$ cat config.mk
export PLATFORM = asap7
export DESIGN_NAME = rd_multi
export DESIGN_NICKNAME = d
export VERILOG_FILES = /design/src/rtl/rd_pkg.sv /design/src/rtl/rd_channel.sv /design/src/rtl/rd_multi.sv
export SDC_FILE = /design/constraint.sdc
export NUM_CORES = 1
export LEC_CHECK = 0
export BUFFER_PORTS_ARGS = -buffer_cell BUFx2_ASAP7_75t_R
export CORE_AREA = 0.5 0.5 21.1 21.3
export CORNER = TC
export DETAILED_ROUTE_END_ITERATION = 10
export DIE_AREA = 0 0 21.6 21.8
export GPL_TIMING_DRIVEN = 0
export PLACE_DENSITY = 0.7
export SKIP_LAST_GASP = 1
export SYNTH_ARGS = -nofsm -noshare
export SYNTH_HDL_FRONTEND = slang
export SYNTH_HIERARCHICAL = 1
export SYNTH_MINIMUM_KEEP_SIZE = 0
export SYNTH_SLANG_ARGS = --single-unit
$ cat constraint.sdc
# times in ps, capacitances in fF
create_clock -name clk -period 341 [get_ports clk]
set_clock_uncertainty 5 [all_clocks]
set_input_delay 17.05 -clock clk [delete_from_list [all_inputs] [get_ports clk]]
set_output_delay 17.05 -clock clk [all_outputs]
set_load 10 [all_outputs]
$ cat src/rtl/rd_pkg.sv
`default_nettype none
// +----------------------------------------------------------------------+
// | Module  : rd_pkg                                                     |
// | Purpose : Shared constants, mode encoding and rate helper for the    |
// |           multi-channel rate divider.                                |
// | Rev     : 1.0  initial release                                       |
// +----------------------------------------------------------------------+
package rd_pkg;

  localparam int RD_N_CH_DEF  = 4;
  localparam int RD_WIDTH_DEF = 20;

  typedef enum logic {
    RD_PERIODIC = 1'b0,
    RD_ONESHOT  = 1'b1
  } rd_mode_e;

  // Reload value for a period of 'rate' cycles. Callers only use it with
  // rate != 0, so the subtraction never wraps. Rates up to 32 bits wide.
  function automatic logic [31:0] rd_rate_m1(input logic [31:0] rate);
    return rate - 32'd1;
  endfunction

endpackage
`default_nettype wire

$ cat src/rtl/rd_channel.sv
`default_nettype none
// +----------------------------------------------------------------------+
// | Module  : rd_channel                                                 |
// | Purpose : One down-counting rate channel with periodic / one-shot    |
// |           mode. Priority: load > stop > sync > count.                |
// | Rev     : 1.0  initial release                                       |
// +----------------------------------------------------------------------+
module rd_channel
  import rd_pkg::*;
#(
  parameter int WIDTH = RD_WIDTH_DEF
) (
  input  logic             clk,
  input  logic             clear,
  input  logic             i_load,
  input  logic [WIDTH-1:0] i_rate,
  input  logic             i_oneshot,
  input  logic             i_stop,
  input  logic             i_sync,
  input  logic             i_stb,
  output logic             o_tick,
  output logic             o_busy
);

  logic [WIDTH-1:0] r_rate;
  logic [WIDTH-1:0] r_cnt;
  logic             r_run;
  rd_mode_e         r_mode;

  logic [WIDTH-1:0] w_rate_m1;
  logic [WIDTH-1:0] w_load_m1;
  logic             w_cnt_zero;

  // Reload values: stored rate for periodic reload/sync, incoming rate for writes
  assign w_rate_m1  = WIDTH'(rd_rate_m1(32'(r_rate)));
  assign w_load_m1  = WIDTH'(rd_rate_m1(32'(i_rate)));
  assign w_cnt_zero = (r_cnt == '0);

  // Channel state update, highest-priority source first
  always_ff @(posedge clk or negedge clear) begin
    if (!clear) begin
      r_rate <= '0;
      r_cnt  <= '0;
      r_run  <= 1'b0;
      r_mode <= RD_PERIODIC;
    end else if (i_load) begin
      r_rate <= i_rate;
      r_mode <= rd_mode_e'(i_oneshot);
      if (i_rate != '0) begin
        r_cnt <= w_load_m1;
        r_run <= 1'b1;
      end else begin
        r_cnt <= '0;
        r_run <= 1'b0;
      end
    end else if (i_stop) begin
      r_run <= 1'b0;
      r_cnt <= '0;
    end else if (i_sync && r_run) begin
      r_cnt <= w_rate_m1;
    end else if (r_run && i_stb) begin
      if (!w_cnt_zero) begin
        r_cnt <= r_cnt - WIDTH'(1);
      end else if (r_mode == RD_ONESHOT) begin
        r_run <= 1'b0;
      end else begin
        r_cnt <= w_rate_m1;
      end
    end
  end

  // Tick is a decode of registered state, qualified by the shared strobe
  assign o_tick = r_run && w_cnt_zero && i_stb;
  assign o_busy = r_run;

endmodule
`default_nettype wire

$ cat src/rtl/rd_multi.sv
`default_nettype none
// +----------------------------------------------------------------------+
// | Module  : rd_multi                                                   |
// | Purpose : N_CH independent rate dividers with a register-write       |
// |           config port, per-channel stop and a global re-phase sync.  |
// | Options : RD_PRESCALE_EN adds a shared prescaler (port 'prescale')   |
// |           that slows every channel by a factor of prescale+1.        |
// | Rev     : 1.0  initial release                                       |
// +----------------------------------------------------------------------+
module rd_multi
  import rd_pkg::*;
#(
  parameter int N_CH  = RD_N_CH_DEF,
  parameter int WIDTH = RD_WIDTH_DEF,
  parameter int CH_W  = (N_CH > 1) ? $clog2(N_CH) : 1
) (
  input  logic             clk,
  input  logic             clear,
`ifdef RD_PRESCALE_EN
  input  logic [WIDTH-1:0] prescale,
`endif
  input  logic             cfg_we,
  input  logic [CH_W-1:0]  cfg_ch,
  input  logic [WIDTH-1:0] cfg_rate,
  input  logic             cfg_oneshot,
  input  logic [N_CH-1:0]  stop,
  input  logic             sync,
  output logic [N_CH-1:0]  tick,
  output logic [N_CH-1:0]  busy
);

  logic w_pre_stb;

`ifdef RD_PRESCALE_EN
  logic [WIDTH-1:0] r_pre;

  // Shared prescaler: strobe when it reaches zero, reload on strobe or sync
  always_ff @(posedge clk or negedge clear) begin
    if (!clear) begin
      r_pre <= '0;
    end else if (sync || w_pre_stb) begin
      r_pre <= prescale;
    end else begin
      r_pre <= r_pre - WIDTH'(1);
    end
  end

  assign w_pre_stb = (r_pre == '0);
`else
  assign w_pre_stb = 1'b1;
`endif

  // One channel per index; writes to indices >= N_CH match no channel
  for (genvar gi = 0; gi < N_CH; gi++) begin : g_ch
    logic w_load;

    assign w_load = cfg_we && (cfg_ch == CH_W'(gi));

    rd_channel #(
      .WIDTH (WIDTH)
    ) u_ch (
      .clk       (clk),
      .clear     (clear),
      .i_load    (w_load),
      .i_rate    (cfg_rate),
      .i_oneshot (cfg_oneshot),
      .i_stop    (stop[gi]),
      .i_sync    (sync),
      .i_stb     (w_pre_stb),
      .o_tick    (tick[gi]),
      .o_busy    (busy[gi])
    );
  end

endmodule
`default_nettype wire

==> results of run 1 <==
-- cell type report --
class	instances	area [sq um]	share of cell area
flip-flops and latches	168	63.7	0.283
clock buffers	21	4.16	0.0185
clock inverters	11	1.87	0.00830
inverters	33	1.47	0.00655
repair buffers	198	17.0	0.0757
plain buffers	70	6.58	0.0293
tie cells	178	7.79	0.0346
well taps	152	4.43	0.0197
multi-input cells	1066	118	0.524
-- power groups by stage --
stage	registers (W)	logic, W	clock network (W)
2_1_floorplan	0.000741	0.000604	0
3_3_place_gp	0.000761	0.000694	0
3_5_place_dp	0.000761	0.000703	0
4_1_cts	0.000717	0.000824	0.000540
5_1_grt	0.000723	0.000897	0.000558
6_report	0.000716	0.000864	0.000541
-- cells in the mapped netlist, types with 22 or more instances --
cell type / number
AND2x2: 58
AND3x1: 65
AND4x1: 52
AO21x1: 182
AOI21x1: 22
AOI22x1: 34
BUFx2: 59
DFFASRHQNx1: 168
INVx1: 31
NAND2x1: 70
NOR2x1: 99
OA21x2: 74
OAI21x1: 50
OAI22x1: 26
OR3x1: 36
XNOR2x2: 90
XOR2x2: 78
-- flip-flops by register name (all words and copies together) (netlist names) --
name	count
g_ch.u_ch/r_cnt	80
g_ch.u_ch/o_busy	4
g_ch.u_ch/r_mode	4
g_ch.u_ch/r_rate	80
-- through the flow --
stage | hold slack [ps] | setup WS (ps)
6_report | 4.44 | 4.38
5_1_grt | 1.71 | -6.31
4_1_cts | 1.43 | -12.5
3_5_place_dp | 32.6 | -61.7
3_3_place_gp | 48.1 | -59.8
2_1_floorplan | -9.11 | 0.373
-- layout by cell type (no fill, tap or decap), types with 70 or more instances in the layout --
cell type | synthesis | layout
NAND2x1 | 70 | 70
AO21x1 | 182 | 181
BUFx2 | 59 | 130
BUFx3 | 11 | 115
DFFASRHQNx1 | 168 | 168
NOR2x1 | 99 | 99
XOR2x2 | 78 | 78
XNOR2x2 | 90 | 90
OA21x2 | 74 | 74
TIEHIx1 | 5 | 178
-- kinds of logic after synthesis --
| group | share of synthesized area |
|---|---|
| and+or+nand+nor | 0.227 |
| AOI/OAI and AO/OA | 0.249 |
| xor gates and xnor gates | 0.143 |
| DFF | 0.339 |
| buffers and inverters | 0.0405 |
| other | 0.00116 |
-- worst min-delay path: stages --
cell,delay [ps]
BUFx2,15
BUFx2,17
BUFx2,19
BUFx2,25
AO21x1,22
-- layer usage --
metal  wire length (um)  vias up
M7                    0        -
M4                  626       98
M2                 1710     8579
M3                 2430     1090
M6                    0        0
M1                    -     5440
M5                   90        2
-- repair_timing --
action                                 in CTS  in global routing
pin swaps                                   7                 12
hold buffers                               53                  2
endpoints found under the hold margin     160                  5
setup endpoints to repair                  71                 41
gates resized for setup                    38                 16
setup buffers                              65                 39
-- worst min-delay path by stage --
stage / endpoint / slack [ps] / cells after the start
final: g_ch[2].u_ch/r_mode / 4 / 5
after global routing: g_ch[3].u_ch/r_rate[1] / 2 / 3
after CTS: g_ch[3].u_ch/r_rate[1] / 1 / 3
after detailed placement: g_ch[0].u_ch/r_rate[1] / 33 / 1
after global placement: g_ch[0].u_ch/r_mode / 48 / 2
after floorplan: g_ch[0].u_ch/o_busy / -9 / 0
==> qor.txt, run 1 <==
Most used flip-flop cell after synthesis -> DFFASRHQNx1
Clock Latency Late Sink -> 91 ps
Die area -> 471 sq um
Worst slew pin tran -> 253 ps
Worst setup EP type -> primary output
GRT busiest layer -> M2
Final period util -> 0.987
Syn avg cell area -> 0.139 sq um
CP Depth -> 5
CTS tree -> built
GR Overflow Total -> 0
Share of cells above drive strength 1 -> 0.385
Leak -> 166 nW
Vias in the first global route -> 13300
Final hold vios -> 0
Register-to-Register Path Depth -> 8
1st-iter DRT viols -> 351
Min-Delay Path Class -> in2reg
Yosys top cell area share -> 0.339
Drt total wl -> 4870 um
M3 GRT Util -> 0.252
Core Box Area -> 421 sq um
Clk Tree Root Cell -> BUFx4
Post-synth ARST share -> 1.00
Max Clock Freq -> 2970 MHz
ANT cells -> 0
Initial core utilization -> 0.447
GRT Util Overall -> 0.124
Tmin final -> 337 ps
Peak supply drop -> 0.00441 V
CTS buffer count -> 17
ANT nets after route -> 0
P_int -> 0.00134 W
Cell mode on critical path -> AND5x2
Fin nets -> 1763
Syn. warnings -> 36
Layout Cells excl Fill -> 1897
Sw power -> 0.000778 W
Total power -> 0.00212 W
Yosys reg bits -> 168
Slew headroom -> 0.211
Via Count -> 15200
Clock Power Share -> 0.255
GPL Wtd Cong -> 0.558
Final core occ -> 0.534
Crit path launch -> g_ch[3].u_ch/r_cnt[0]
Reg-to-reg startpoint -> g_ch[3].u_ch/r_cnt[0]
First-pass GRT wire length -> 7290 um
M4 Use GR -> 0.0333
Port Buffer Count -> 38
Number of placed instances, taps included -> 1713
Family with the most delay on the worst path -> simple AND/OR/NAND/NOR gates
# IOs -> 39
Buf/Inv on CP -> 2
# clock sinks -> 168
Wire per inst -> 2.57 um
Routed vias/inst -> 8.02
Clock transition at path regs -> 21 ps
Worst-path maximum fanout -> 4
Flop2flop setup slack -> 5 ps
Setup violations, final -> 0
Sw Share -> 0.367
H-tree depth -> 4
Seq/Total Area, Yosys -> 0.339
Status -> finished clean
Max incr delay on CP -> 66 ps
Design area -> 225 sq um
DR pass1 iterations -> 5
Synthesized cell area -> 188 sq um
Synth-to-Final Area Change -> 19.5%
Chip Height -> 21.8 um
CTS Buffer Depth -> 2
Synth area leaders -> DFFASRHQNx1 (34%), AO21x1 (8.5%), XNOR2x2 (7.7%), XOR2x2 (6.7%), NOR2x1 (4.6%)
Cells after synthesis -> 1348
Flop pwr share -> 0.337
Unrepaired setup endpoints after global routing -> true
Critical path launch point type -> flip-flop
Max-cap violations -> 0
Worst path cell trace -> AND5x2 -> AND3x4 -> BUFx12f -> AND5x2 -> BUFx6f
Worst Setup EP -> tick[3]
Largest net degree at the start of global routing -> 63
M2 Use GR -> 0.299
Rows -> 76
Worst Path Arrival -> 315 ps
PD cells -> 9440 mW/mm^2
Yosys top cell by area -> DFFASRHQNx1
Critical path's slowest cell -> DFFASRHQNx1
Reg2reg end -> g_ch[3].u_ch/r_cnt[11]
Hpwl dp -> 3010 um
Combinational share of power -> 0.407
DP Area -> 204 sq um
# DRC -> 0
Max-slew violation count -> 0
Critical Path RT -> 319 ps
TNS Setup -> 0 ps
Filler cells -> 2127
Critical path class -> reg2out
Distinct cells, synth -> 35
Die X-Extent -> 21.6 um
Hold path start -> cfg_oneshot
(Power assumes the default switching activity.)
==> inputs of run 2 (changes only) <==
CELL_PAD_IN_SITES_DETAIL_PLACEMENT = 0   (was not set)
CELL_PAD_IN_SITES_GLOBAL_PLACEMENT = 1   (was not set)
PLACE_DENSITY = 0.81   (was 0.7)
==> run 2 against run 1 <==
Net effect: sequential cell count did not move; global-route usage grew 0.38 points; total power shrank 1.0%; clock-buffer cell count rose by 5.
==> qor.txt, run 2 (same netlist as run 1, synthesis figures left out) <==
CTS buffer count -> 17
Synth-to-Final Area Change -> 19.5%
Worst setup EP type -> primary output
GR Overflow Total -> 0
M4 WL post-DR -> 613 um
Total power -> 0.00210 W
CTS Buffer Depth -> 2
Min-Delay Path Class -> in2reg
Worst-path maximum fanout -> 7
Layout Cells excl Fill -> 1903
Via Count -> 15000
GRT Util Overall -> 0.128
Port Buffer Count -> 38
CTS tree -> built
Die area -> 471 sq um
H-tree depth -> 4
Share of cells above drive strength 1 -> 0.387
Slew headroom -> 0.241
GPL Wtd Cong -> 0.570
Setup violations, final -> 0
Routed vias/inst -> 7.89
ANT nets after route -> 0
ANT cells -> 0
Largest regs -> g_ch.u_ch/r_cnt (80), g_ch.u_ch/r_rate (80)
Vias in the first global route -> 13000
Area of the multi-input gates -> 118 sq um
Max Clock Freq -> 2940 MHz
DR pass1 iterations -> 4
Fin nets -> 1770
Final core occ -> 0.534
# DRC -> 0
Worst path cell trace -> AND5x2 -> AND3x4 -> BUFx12f -> AND5x2 -> BUFx6f
Final period util -> 0.997
Rows -> 76
Top routing layer used -> M5
Max-cap violations -> 0
First-pass GRT wire length -> 7370 um
Critical Path RT -> 319 ps
Initial core utilization -> 0.447
Critical path's slowest cell -> DFFASRHQNx1
Wl on M2 -> 1820 um
Number of placed instances, taps included -> 1713
WL M3 -> 2470 um
Chip Height -> 21.8 um
Peak supply drop -> 0.00347 V
Hpwl dp -> 3040 um
Clk Tree Root Cell -> BUFx4
PD cells -> 9340 mW/mm^2
Most common cell after layout, fill and taps aside -> AO21x1
Cell mode on critical path -> AND5x2
Clock Latency Late Sink -> 91 ps
Critical path launch point type -> flip-flop
Critical path class -> reg2out
Clock transition at path regs -> 17 ps
Tmin final -> 340 ps
Max-slew violation count -> 0
Wire per inst -> 2.61 um
Status -> finished clean
# clock sinks -> 168
Core Box Area -> 421 sq um
Filler cells -> 2236
# IOs -> 39
Leak -> 168 nW
Most frequent cells in the layout -> AO21x1 (181), TIEHIx1 (178), DFFASRHQNx1 (168)
Register Area -> 63.7 sq um
TNS Setup -> 0 ps
Unrepaired setup endpoints after global routing -> true
Max incr delay on CP -> 63 ps
Largest net degree at the start of global routing -> 63
Final hold vios -> 0
1st-iter DRT viols -> 335
Worst slew pin tran -> 243 ps
Worst Path Arrival -> 318 ps
Die X-Extent -> 21.6 um
Drt total wl -> 4960 um
-- run 2: cell types whose count changed in the layout (fill, tap and decap cells not counted), moves of 2 or more --
cell | previous run | this run
INVx3 | 0 | 3
BUFx8 | 1 | 3
BUFx3 | 115 | 121
CKINVDCx5p33 | 2 | 0
INVx5 | 4 | 0
INVx6 | 4 | 0
BUFx4f | 3 | 6
INVx4 | 0 | 2
-- run 2: repair_timing --
item,4_1_cts,5_1_grt
setup buffers,65,44
hold buffers,55,1
hold endpoints to repair,299,1
gates cloned,1,0
pin swaps,14,12
setup endpoints to repair,73,51
resized for setup,55,10
-- run 2: layer usage --
metal / track usage / up-vias
M6: 0 / 0
M5: 0.0212 / 0
M2: 0.317 / 8507
M1: - / 5453
M4: 0.0333 / 54
M7: 0 / -
M3: 0.256 / 994
-- run 2: critical path, delay by kind of cell, from the launching register on --
family	cells	cell delay, ps
simple gates	3	116
flops	1	63
buf+inv	2	44
-- run 2: where the power goes --
| part | switching, W | total [W] | internal, W | leakage (nW) |
|---|---|---|---|---|
| Clock | 0.000229 | 0.000515 | 0.000286 | 7.31 |
| Combinational | 0.000393 | 0.000864 | 0.000471 | 132 |
| Sequential | 0.000118 | 0.000721 | 0.000603 | 28.3 |
| Total | 0.000740 | 0.00210 | 0.00136 | 168 |
-- run 2: layout make-up --
| cell class | count | share of cell area |
|---|---|---|
| multi-input cells | 1066 | 0.524 |
| flip-flops and latches | 168 | 0.283 |
| repair buffers | 206 | 0.0786 |
| tie cells | 178 | 0.0346 |
| plain buffers | 69 | 0.0299 |
| clock buffers | 26 | 0.0210 |
| well taps | 152 | 0.0197 |
| inverters | 33 | 0.00655 |
| clock inverters | 5 | 0.00175 |
-- run 2: through the flow --
stage	setup slack, ps	hold slack, ps	area [sq um]
final	0.872	7.17	225
after global routing	-12.5	1.39	225
after CTS	-15.2	1.71	221
after detailed placement	-60.1	28.1	204
after global placement	-60.1	45.6	203
after floorplan	0.373	-9.11	196
-- run 2: path summary, 6_finish.rpt --
| check | slack, ps | end | cells past startpoint | from |
|---|---|---|---|---|
| min in group asynchronous | 9 | g_ch[0].u_ch/r_cnt[1] | 6 | clear |
| max | 0.9 | tick[3] | 5 | g_ch[3].u_ch/r_cnt[3] |
| max in group asynchronous | 159 | g_ch[2].u_ch/r_rate[9] | 6 | clear |
| max reg2reg | 4 | g_ch[0].u_ch/r_cnt[12] | 8 | g_ch[0].u_ch/r_cnt[7] |
| min | 7 | g_ch[2].u_ch/r_rate[5] | 3 | cfg_rate[5] |
| min reg2reg | 56 | g_ch[0].u_ch/r_cnt[7] | 1 | g_ch[0].u_ch/r_cnt[7] |
==> inputs of run 3 (changes only) <==
BUFFER_PORTS_ARGS = not set   (was -buffer_cell BUFx2_ASAP7_75t_R)
DONT_BUFFER_PORTS = 1   (was not set)
PLACE_DENSITY = 0.8   (was 0.81)
==> run 3 against run 2 <==
Net effect: the run now ends with setup timing unresolved; die area unchanged; clock-buffer cell count is 6 lower; critical path depth increased by 4; register-to-register slack worse by 7 ps; fmax shrank 1.1%; sequential power is 0.8% higher; global-route usage increased by 0.56 points; non-clock buffer count down 6; via count is 0.75% higher; critical endpoint is now g_ch[0].u_ch/r_cnt[13].
==> qor.txt, run 3 (same netlist as run 1, synthesis figures left out) <==
Status -> complete, but fails checks
Failing checks -> setup timing
Worst slew pin tran -> 242 ps
Slew headroom -> 0.244
CTS buffer count -> 17
Clock transition at path regs -> 20 ps
Buf/Inv on CP -> 3
# DRC -> 0
Routed vias/inst -> 7.97
PD cells -> 9340 mW/mm^2
Worst Setup EP -> g_ch[0].u_ch/r_cnt[13]
# clock sinks -> 168
GR Overflow Total -> 0
Final setup margin -> -3.07 ps
Peak supply drop -> 0.00411 V
First-pass GRT wire length -> 7660 um
TNS Setup -> -14.7 ps
Worst setup EP type -> flip-flop
Critical path's slowest cell -> DFFASRHQNx1
Unrepaired setup endpoints after global routing -> true
DR pass1 iterations -> 5
Register-to-Register Path Depth -> 9
CTS Buffer Depth -> 2
Flop2flop setup slack -> -3 ps
GPL Wtd Cong -> 0.577
Clock Power Share -> 0.248
Flop pwr share -> 0.347
Chip Height -> 21.8 um
Max incr delay on CP -> 65 ps
Die area -> 471 sq um
CP Depth -> 9
Fin nets -> 1764
Synth-to-Final Area Change -> 19.4%
Critical Path RT -> 405 ps
Min-Delay Path Class -> in2reg
DP Area -> 200 sq um
Max-slew violation count -> 0
ANT nets after route -> 0
Vias in the first global route -> 13200
Layout Cells excl Fill -> 1898
Combinational share of power -> 0.406
Final period util -> 1.01
Crit path launch -> g_ch[0].u_ch/r_cnt[0]
Via Count -> 15100
Largest regs -> g_ch.u_ch/r_cnt (80), g_ch.u_ch/r_rate (80)
P_int -> 0.00132 W
Leak -> 165 nW
Worst path cell trace -> AND4x1 -> BUFx6f -> AND4x1 -> BUFx3 -> AND3x1 -> OAI21x1 -> BUFx2 -> OAI22x1 -> AO21x1
Clk Tree Root Cell -> BUFx4
Drt total wl -> 5280 um
Cell mode on critical path -> AND4x1
Critical path class -> reg2reg
Worst-path maximum fanout -> 8
Share of cells above drive strength 1 -> 0.389
Core Box Area -> 421 sq um
Final hold vios -> 0
GRT Util Overall -> 0.134
Critical path launch point type -> flip-flop
Worst Path Arrival -> 408 ps
Port Buffer Count -> 0
Reg-to-reg startpoint -> g_ch[0].u_ch/r_cnt[0]
Hold path start -> cfg_rate[15]
Final core occ -> 0.533
Tmin final -> 344 ps
Max-cap violations -> 0
Design area -> 225 sq um
Initial core utilization -> 0.447
Number of placed instances, taps included -> 1673
Max Clock Freq -> 2910 MHz
Die X-Extent -> 21.6 um
Sw Share -> 0.370
ANT cells -> 0
Largest net degree at the start of global routing -> 98
Sw power -> 0.000776 W
Clock Latency Late Sink -> 91 ps
Family with the most delay on the worst path -> simple AND/OR/NAND/NOR gates
Wire per inst -> 2.78 um
Setup violations, final -> 7
1st-iter DRT viols -> 388
Reg2reg end -> g_ch[0].u_ch/r_cnt[13]
Most frequent cells in the layout -> AO21x1 (182), TIEHIx1 (178), DFFASRHQNx1 (168)
CTS tree -> built
H-tree depth -> 4
Most common cell after layout, fill and taps aside -> AO21x1
Rows -> 76
# IOs -> 39
Hpwl dp -> 3020 um
Filler cells -> 2199
## run 3: cell types whose count changed in the layout (fill, tap and decap cells not counted), sizes merged
cell | before | now
INV | 38 | 41
CKINVDC | 0 | 4
BUF | 301 | 289
## run 3: what timing repair did
action                                 in CTS  in global routing
gates cloned                                0                  2
setup buffers                              46                 36
endpoints found under the hold margin     336                  8
hold buffers                              107                  6
pin swaps                                   9                 12
setup endpoints to repair                  73                 51
## run 3: worst min path at each step
stage | endpoint | slack [ps] | depth (start not counted)
6_report | g_ch[2].u_ch/r_cnt[17] | 4 | 5
5_1_grt | g_ch[2].u_ch/r_rate[16] | 0.8 | 4
4_1_cts | g_ch[1].u_ch/r_rate[11] | 0.2 | 3
3_5_place_dp | g_ch[0].u_ch/r_rate[1] | -3 | 0
3_3_place_gp | g_ch[0].u_ch/r_rate[1] | -2 | 0
2_1_floorplan | g_ch[0].u_ch/o_busy | -9 | 0
## run 3: through the flow
step / worst slack [ps] / power (W) / hold WS [ps]
floorplan: 0.373 / 0.00134 / -9.11
global placement: -27.2 / 0.00141 / -1.89
detailed placement: -29.0 / 0.00142 / -2.90
CTS: -17.7 / 0.00205 / 0.191
global route: -12.3 / 0.00215 / 0.806
finish: -3.07 / 0.00210 / 3.74
## run 3: routing by layer
metal	vias up	track usage	wire length (um)
M4	61	0.0463	741
M3	1108	0.267	2590
M5	0	0.0186	75
M6	0	0	0
M7	-	0	0
M2	8510	0.323	1870
M1	5442	-	-
## run 3: worst min-delay path: cells and delay by family
kind            cells  cell delay, ps
simple gates        3              64
compound gates      2              30
## run 3: power by group through the flow
stage	clock network (W)	logic (W)	registers [W]
2_1_floorplan	0	0.000604	0.000741
3_3_place_gp	0	0.000650	0.000760
3_5_place_dp	0	0.000654	0.000762
4_1_cts	0.000519	0.000803	0.000729
5_1_grt	0.000537	0.000883	0.000734
6_report	0.000519	0.000850	0.000727
## run 3: layout make-up
class | count | area [sq um] | area share
buffer | 72 | 7.29 | 0.0325
clock buffer | 20 | 3.82 | 0.0170
clock inverter | 12 | 2.14 | 0.00955
inverter | 33 | 1.52 | 0.00675
multi-input combinational | 1066 | 118 | 0.525
sequential | 168 | 63.7 | 0.284
tap | 152 | 4.43 | 0.0197
tie | 178 | 7.79 | 0.0347
timing repair buffer | 197 | 15.9 | 0.0709
